### src/rtl/best_d_pkg.sv
// best_d_pkg: shared defaults, FSM states and the t -> theta mapping for best_d_param
package best_d_pkg;
  localparam int N_W_DEF = 19;
  localparam int T_W_DEF = 4;
  localparam int TH_W_DEF = 4;
  localparam int FRAC_DEF = 4;
  localparam int U_MIN_DEF = 2;
  localparam int U_MAX_DEF = 17;
  typedef enum logic [1:0] {IDLE, MUL, ENC, DONE} state_e;
  function automatic int unsigned theta_of(input int unsigned t);
    return t >= 6 ? 1 : t >= 4 ? 2 : t == 3 ? 3 : t == 2 ? 4 : 8;
  endfunction
endpackage

### src/rtl/ceil_log2_clamp.sv
// ceil_log2_clamp: smallest u with 2^u >= x, clamped to [U_MIN, U_MAX]
module ceil_log2_clamp #(
  parameter int IN_W = 23,
  parameter int U_MIN = 2,
  parameter int U_MAX = 17,
  parameter int U_W = $clog2(U_MAX + 1)
) (
  input  logic [IN_W-1:0] x_i,
  output logic [U_W-1:0]  u_o
);
  logic [IN_W-1:0] xm;
  int r;
  assign xm = x_i - 1'b1;
  // one above the top set bit of x-1 is ceil(log2 x); x of 0 or 1 leaves r at 0
  always_comb begin
    r = 0;
    for (int i = 0; i < IN_W; i++) r = (|x_i && xm[i]) ? i + 1 : r;
    r = r < U_MIN ? U_MIN : r > U_MAX ? U_MAX : r;
    u_o = U_W'(r);
  end
endmodule

### src/rtl/best_d_param.sv
// best_d_param: picks d = 2^u covering n*theta(t)/2^FRAC with a bit-serial multiplier
module best_d_param
  import best_d_pkg::*;
#(
  parameter int N_W = N_W_DEF,
  parameter int T_W = T_W_DEF,
  parameter int TH_W = TH_W_DEF,
  parameter int FRAC = FRAC_DEF,
  parameter int U_MIN = U_MIN_DEF,
  parameter int U_MAX = U_MAX_DEF,
  localparam int D_W = U_MAX + 1,
  localparam int U_W = $clog2(U_MAX + 1)
) (
  input  logic           clk,
  input  logic           rst,
  input  logic           in_valid,
  output logic           in_ready,
  input  logic [N_W-1:0] n,
  input  logic [T_W-1:0] t,
  output logic           out_valid,
  input  logic           out_ready,
  output logic [D_W-1:0] d,
  output logic [U_W-1:0] u
);
  localparam int P_W = N_W + TH_W;
  localparam int C_W = $clog2(TH_W + 1);
  state_e state_q;
  logic [P_W-1:0] mcand_q, acc_q, x;
  logic [TH_W-1:0] th_q;
  logic [C_W-1:0] cnt_q;
  logic [D_W-1:0] d_q;
  logic [U_W-1:0] u_q, enc_u;
  assign x = acc_q >> FRAC;
  assign in_ready = state_q == IDLE;
  assign out_valid = state_q == DONE;
  assign d = d_q;
  assign u = u_q;
  ceil_log2_clamp #(.IN_W(P_W), .U_MIN(U_MIN), .U_MAX(U_MAX), .U_W(U_W)) u_enc (
    .x_i(x),
    .u_o(enc_u)
  );
  // control FSM: accept, shift-add one theta bit per cycle LSB first, encode, hold until taken
  always_ff @(posedge clk)
    if (rst) begin
      state_q <= IDLE;
      mcand_q <= '0;
      acc_q <= '0;
      th_q <= '0;
      cnt_q <= '0;
      d_q <= '0;
      u_q <= '0;
    end else
      case (state_q)
        IDLE: if (in_valid) begin
          mcand_q <= P_W'(n);
          th_q <= TH_W'(theta_of(32'(t)));
          acc_q <= '0;
          cnt_q <= '0;
          state_q <= MUL;
        end
        MUL: begin
          if (th_q[0]) acc_q <= acc_q + mcand_q;
          mcand_q <= mcand_q << 1;
          th_q <= th_q >> 1;
          cnt_q <= cnt_q + 1'b1;
          if (cnt_q == C_W'(TH_W - 1)) state_q <= ENC;
        end
        ENC: begin
          d_q <= D_W'(1) << enc_u;
          u_q <= enc_u;
          state_q <= DONE;
        end
        DONE: if (out_ready) state_q <= IDLE;
        default: state_q <= IDLE;
      endcase
endmodule

### config.mk
export PLATFORM = asap7
export DESIGN_NAME = best_d_param
export DESIGN_NICKNAME = d
export VERILOG_FILES = /design/src/rtl/best_d_pkg.sv /design/src/rtl/ceil_log2_clamp.sv /design/src/rtl/best_d_param.sv
export SDC_FILE = /design/constraint.sdc
export NUM_CORES = 1
export LEC_CHECK = 0
export ABC_AREA = 0
export BUFFER_PORTS_ARGS = -buffer_cell BUFx2_ASAP7_75t_R
export CAP_MARGIN = 15
export CORE_ASPECT_RATIO = 1.75
export CORE_MARGIN = 2
export CORE_UTILIZATION = 30
export CORNER = BC
export DETAILED_ROUTE_END_ITERATION = 6
export PLACE_DENSITY_LB_ADDON = 0.15
export SLEW_MARGIN = 20
export SYNTH_ARGS = -nofsm -noshare
export SYNTH_HDL_FRONTEND = slang
export SYNTH_SLANG_ARGS = --single-unit
### constraint.sdc
# times in ps, capacitances in fF
create_clock -name clk -period 385 [get_ports clk]
set_input_delay 19.25 -clock clk [delete_from_list [all_inputs] [get_ports clk]]
set_output_delay 19.25 -clock clk [all_outputs]
set_load 2 [all_outputs]
### Word-level counts from Yosys, hierarchy flattened

Cells that the tools add are included.

| operators by class | value |
|---|---|
| shift operators | 1 |
| reduce and logical (&&, ||, !) cells | 29 |
| add/subtract/negate cells | 3 |
| equality and inequality tests | 10 |
| $lt $le $gt $ge | 4 |
| mux-type cells | 42 |

Operators with widths:

| operator | number |
|---|---|
| $mux W32 | 22 |
| $pmux W23 S2 | 2 |
| $mux W23 | 3 |
| $gt A32 B6 Y1 const B | 1 |
| $lt A32 B3 Y1 const B | 1 |
| $add A23 B23 Y23 | 1 |
| $logic_and A1 B1 Y1 | 23 |
| $mux W4 | 5 |
| $sub A19 B1 Y20 const B | 1 |
| $reduce_or A19 Y1 | 1 |
| $shl A1 B5 Y18 const A | 1 |
| $mux W5 | 2 |
| $eq A4 B2 Y1 const B | 2 |
| $ge A4 B3 Y1 const B | 2 |
| $pmux W2 S4 | 1 |
| $pmux W4 S2 | 1 |
| $mux W2 | 3 |
| $ne A2 B2 Y1 const B | 3 |
| $pmux W3 S2 | 1 |
| $reduce_and A3 Y1 | 2 |
| $eq A2 B2 Y1 const B | 2 |
| $add A3 B1 Y3 const B | 1 |
| $eq A3 B2 Y1 const B | 1 |
| $mux W3 | 1 |
| 6 further kinds | 6 |

| storage, ports and cells | value |
|---|---|
| output and inout port bits | 25 |
| register bits | 78 |
| input bits | 27 |
| logic and storage cells | 96 |

### Logic depth before layout (Yosys ltp)

| logic depth | value |
|---|---|
| depth in word-level cells | 29 |
| mapped depth | 16 |

### Modules after synthesis

A second synthesis with hierarchy kept.

| unflattened totals | value |
|---|---|
| cell total of the unflattened synthesis | 748 |
| area total of the unflattened synthesis | 90.863 um^2 |

By module, submodules not included:

| module | cells each | instances | sequential area each (um^2) | area each (um^2) |
|---|---|---|---|---|
| best_d_param | 635 | 1 | 22.745 | 79.869 |
| ceil_log2_clamp | 113 | 1 | 0.000 | 10.993 |

### Worst setup path after synthesis

No wires, ideal clock.

| timing | value |
|---|---|
| path type | reg-to-reg |
| from | reg mcand_q[1] |
| to | reg acc_q[22] |
| stages on the path, launching flop included | 17 |
| path slack | -14.8 ps |
| data arrival time | 384.8 ps |
| required time | 370.0 ps |
| clock period less this slack | 399.8 ps |
| buffers on the path | 0 |
| library setup time | 15.0 ps |
| path through | DFFHQNx1 > OA22x2 > OA22x2 > NOR2x1 > FAx1 > MAJx2 > MAJx2 > OA21x2 > OA21x2 > OA222x2 > OA211x2 > OA222x2 > OA211x2 > OR4x1 > NAND3x1 > OA211x2 > OR3x1 |

| on the way | value |
|---|---|
| longest elaborated chain between the ends | 3 |

Ends and longest elaborated chain:

| element | RTL line | RTL |
|---|---|---|
| from (decl) | best_d_param.sv:28 | `logic [P_W-1:0] mcand_q, acc_q, x;` |
| from (signal assigned) | best_d_param.sv:55 | `mcand_q <= P_W'(n);` |
| from (signal assigned) | best_d_param.sv:63 | `mcand_q <= mcand_q << 1;` |
| $add A23 B23 Y23 | best_d_param.sv:62 | `if (th_q[0]) acc_q <= acc_q + mcand_q;` |
| $mux W23 | best_d_param.sv:62 |  |
| $pmux W23 S2 | best_d_param.sv:53 | `case (state_q)` |
| to (signal assigned) | best_d_param.sv:62 |  |
| to (decl) | best_d_param.sv:28 |  |

No other way between the ends. The select of a mux whose other input is x is not followed.
A chain may end at the register's enable or synchronous reset.

### Final worst setup path

| timing | value |
|---|---|
| from | reg mcand_q[1] |
| to | reg acc_q[20] |

The elaborated chain is that of the path after synthesis.

==> summary.txt <==
Floorplan
  • Die width: 16.48 um
  • Row cnt: 80
  • Initial core utilization: 0.3048
  • Num ports: 52
  • Core area: 268.3 sq um
  • Die ar.: 425.8 sq um
  • Die Span Y: 25.84 um

Global route
  • First-pass GRT wire length: 2.926 mm
  • M2 GRT Util: 0.1035
  • M3 Use GR: 0.1241
  • Most Used Layer, Global Route: M3
  • GR Util M4: 0.01629
  • Largest net degree at the start of global routing: 45
  • GRT Resource Usage Total: 0.05446
  • Grt ovf: 0
  • Number of global-route vias before repair: 5658

Setup path
  • Worst r2r path cells: 16
  • Critical path's top delay family: compound AO/OA/AOI/OAI gates
  • Critical-path top delay cell: DFFHQNx2
  • CP Class: reg2reg
  • Worst-path cell chain: OA22x2 > OA22x2 > NOR2x1 > FAx1 > MAJx2 > MAJx2 > OA21x2 > OA21x2 > AO221x1 > OA211x2 > OA222x2 > OA211x2 > AOI211x1 > XNOR2x2 > OA211x2 > AOI211x1
  • Worst EP arrival: 424 ps
  • Crit-path max FO: 4
  • CP max stage delay: 46 ps
  • RR Endpoint: acc_q[20]
  • Critical Path Stages: 16
  • Worst reg2reg path startpoint: mcand_q[1]
  • Critical Path Sink Type: flip-flop
  • Setup crit start: mcand_q[1]
  • CP required: 414 ps
  • CP endpoint: acc_q[20]
  • Reg2Reg Setup Slack: -10 ps
  • Startpoint types: flip-flop
  • Crit path buf inv count: 0
  • Most used cell, CP: OA211x2

Pwr
  • Leak pwr: 62.34 nW
  • Design Power: 855.6 uW
  • PwrDens: 9301 nW/um^2
  • Maximum VDD drop: 2.024 mV

Drt
  • M3 wire length: 1.043 mm
  • Initial drt markers: 181
  • DRC Markers: 0
  • Via/cell ratio: 6.821
  • M2 wire length: 680 um
  • Number of routed nets with antenna violations: 0
  • M4 WL: 111 um
  • DR pass1 iterations: 4
  • Post-Route WL: 1.875 mm
  • Post-DR wirelength/cell: 2.160 um
  • Total number of vias: 5921

Clocking
  • Cts bufs inserted: 9
  • CTS tree: built
  • Clock sink total: 76
  • Resize count post-CTS: 0
  • Worst skew pair latency: 44 ps
  • H-Tree Depth: 3
  • Root buf cell: BUFx8
  • Clock buffer depth: 2
  • Clock-pin slew of the registers on the worst-case setup and hold paths: 14 ps

Timing
  • Slew headroom: 0.4409
  • Final hold violations: 0
  • Worst hold slack: 5.487 ps
  • RSZ-0062 raised after global routing: yes
  • Final period util: 1.026
  • Worst Skew: 3.494 ps
  • Final min period: 395.2 ps
  • Setup violators final: 2
  • Setup slack after layout: -10.16 ps
  • Max Slew Vio Count: 0
  • Fmax: 2531 MHz
  • Worst Max-Slew Pin Slew: 178.9 ps

Min path
  • Hold Crit Class: in2reg

Cells and area
  • Post-route cell area: 91.99 sq um
  • Nets: 732
  • Finished Layout Cells: 868
  • Fraction of layout cells with a size suffix above 1: 0.4364
  • Most frequent cells in the layout: DFFHQNx1, INVx1, NAND2x1, BUFx2, AND2x2
  • Number of diodes: 0
  • Area growth, synth to finish: 12.48%
  • Most common cell after layout, fill and taps aside: DFFHQNx1

Placed design
  • RePlAce Congestion: 0.5394
  • Placed cell area: 88.52 sq um
  • Placed insts: 841
  • PortBufs: 49
  • Post-DP HPWL: 1.416 mm

Synthesis
  • FF+latch count, synth: 76
  • Register area share after synthesis: 0.2710
  • Netlist cell types: 47
  • Syn Inst Count: 655
  • Syn_area_per_cell: 0.1249 sq um
  • Top FF cell, synth: DFFHQNx1
  • Mapped cell area: 81.78 sq um
  • Async set-reset flop share out of synthesis: 0
  • Yosys warning total: 1

Run
  • Max cap viols: 0

Run status
  • Status: finished, violations left
  • Failing checks: setup timing
[worst min-delay path by stage]
stage               from  slack (ps)          to  cells after the start
6_report            n[3]           5  mcand_q[3]                      4
5_1_grt             n[3]           4  mcand_q[3]                      4
4_1_cts             n[3]           4  mcand_q[3]                      4
3_5_place_dp     th_q[2]          40     th_q[2]                      1
3_3_place_gp     th_q[2]          40     th_q[2]                      1
2_1_floorplan  out_ready          26  state_q[1]                      2
[where the power goes]
group          internal (mW)  switching [mW]  total (mW)
clock                  0.166           0.114       0.279
combinational          0.115           0.132       0.247
sequential             0.311          0.0181       0.330
total                  0.592           0.264       0.856
[worst reg2reg max path: cells and delay by family (launching register included)]
family | cells | stage delay, ps
AOI/OAI and AO/OA | 11 | 228
adders and majority gates | 3 | 67
DFF | 1 | 46
xor gates and xnor gates | 1 | 28
and+or+nand+nor | 1 | 11
[sequential cells by signal, summed over array words and instances (netlist names)]
register  flops
u             5
state_q       2
acc_q        23
th_q          4
mcand_q      23
cnt_q         3
d            16
[kinds of logic (layout without fill, tap and decap cells)]
kind of cell / after synthesis / after routing / share of synthesized area
other: 1 / 2 / 0.0005349
XOR/XNOR: 39 / 39 / 0.07666
AND/OR/NAND/NOR: 223 / 223 / 0.2580
buffers and inverters: 113 / 165 / 0.08344
flip-flops: 76 / 76 / 0.2710
AO/OA/AOI/OAI: 185 / 185 / 0.2797
adder cells (fa/ha/maj): 18 / 18 / 0.03067
[per-stage QoR]
step	worst slack [ps]	TNS, ps	util
after floorplan	-13.59	-22.88	-
after CTS	-12.89	-22.67	0.3416
after detailed placement	-18.35	-29.30	0.3299
after global routing	-19.89	-37.63	0.3429
after global placement	-17.07	-26.35	0.3299
final	-10.16	-17.01	0.3429
[synthesized netlist by cell type, types with 2 or more instances]
| cell type | number | area, sq um |
|---|---|---|
| AND3x1 | 21 | 1.837 |
| OR3x1 | 26 | 2.274 |
| AO221x1 | 4 | 0.5832 |
| NAND3x1 | 2 | 0.3208 |
| OAI21x1 | 7 | 0.8165 |
| BUFx6f | 3 | 0.4374 |
| BUFx3 | 3 | 0.2624 |
| OA211x2 | 36 | 4.199 |
| OAI22x1 | 17 | 2.479 |
| OR5x1 | 3 | 0.3499 |
| AO32x1 | 10 | 1.166 |
| MAJx2 | 16 | 2.100 |
| AND5x2 | 2 | 0.5832 |
| AOI211x1 | 23 | 4.024 |
| AND2x4 | 5 | 0.7290 |
| OA222x2 | 2 | 0.3499 |
| AND4x1 | 8 | 0.8165 |
| XNOR2x2 | 25 | 4.010 |
| AOI21x1 | 15 | 1.750 |
| OA21x2 | 33 | 3.368 |
| OA22x2 | 2 | 0.2916 |
| INVx1 | 59 | 2.581 |
| AND2x2 | 39 | 3.412 |
| AO21x1 | 28 | 2.449 |
| NOR3x1 | 3 | 0.4811 |
| AO22x1 | 3 | 0.3937 |
| OR4x1 | 12 | 1.225 |
| XOR2x2 | 13 | 2.085 |
| NOR2x1 | 20 | 1.750 |
| FAx1 | 2 | 0.4082 |
| NAND2x1 | 56 | 4.899 |
| DFFHQNx1 | 76 | 22.16 |
| OR2x2 | 21 | 1.837 |
| BUFx2 | 47 | 3.426 |
[metal layers]
| layer | share of wire | up-vias |
|---|---|---|
| M4 | 0.059 | 28 |
| M6 | 0 | 0 |
| M7 | 0 | - |
| M3 | 0.56 | 173 |
| M1 | - | 2380 |
| M2 | 0.36 | 3340 |
| M5 | 0.021 | 0 |
[cell type report]
cell class | instances | area (sq um)
Multi-Input combinational cell | 465 | 52.75
Clock buffer | 16 | 2.537
Inverter | 59 | 2.581
Timing Repair Buffer | 90 | 7.188
Tap cell | 160 | 4.666
Sequential cell | 76 | 22.18
Tie cell | 2 | 0.08748
Fill cell | 1311 | 176.3
[repair_timing]
action                                 4_1_cts  5_1_grt
hold buffers                                 2        0
endpoints found under the hold margin        3        0
setup buffers                                5        4
setup endpoints to repair                    2        2
pin swaps                                    3       13
Note: power is estimated with default switching activity, not from simulation.
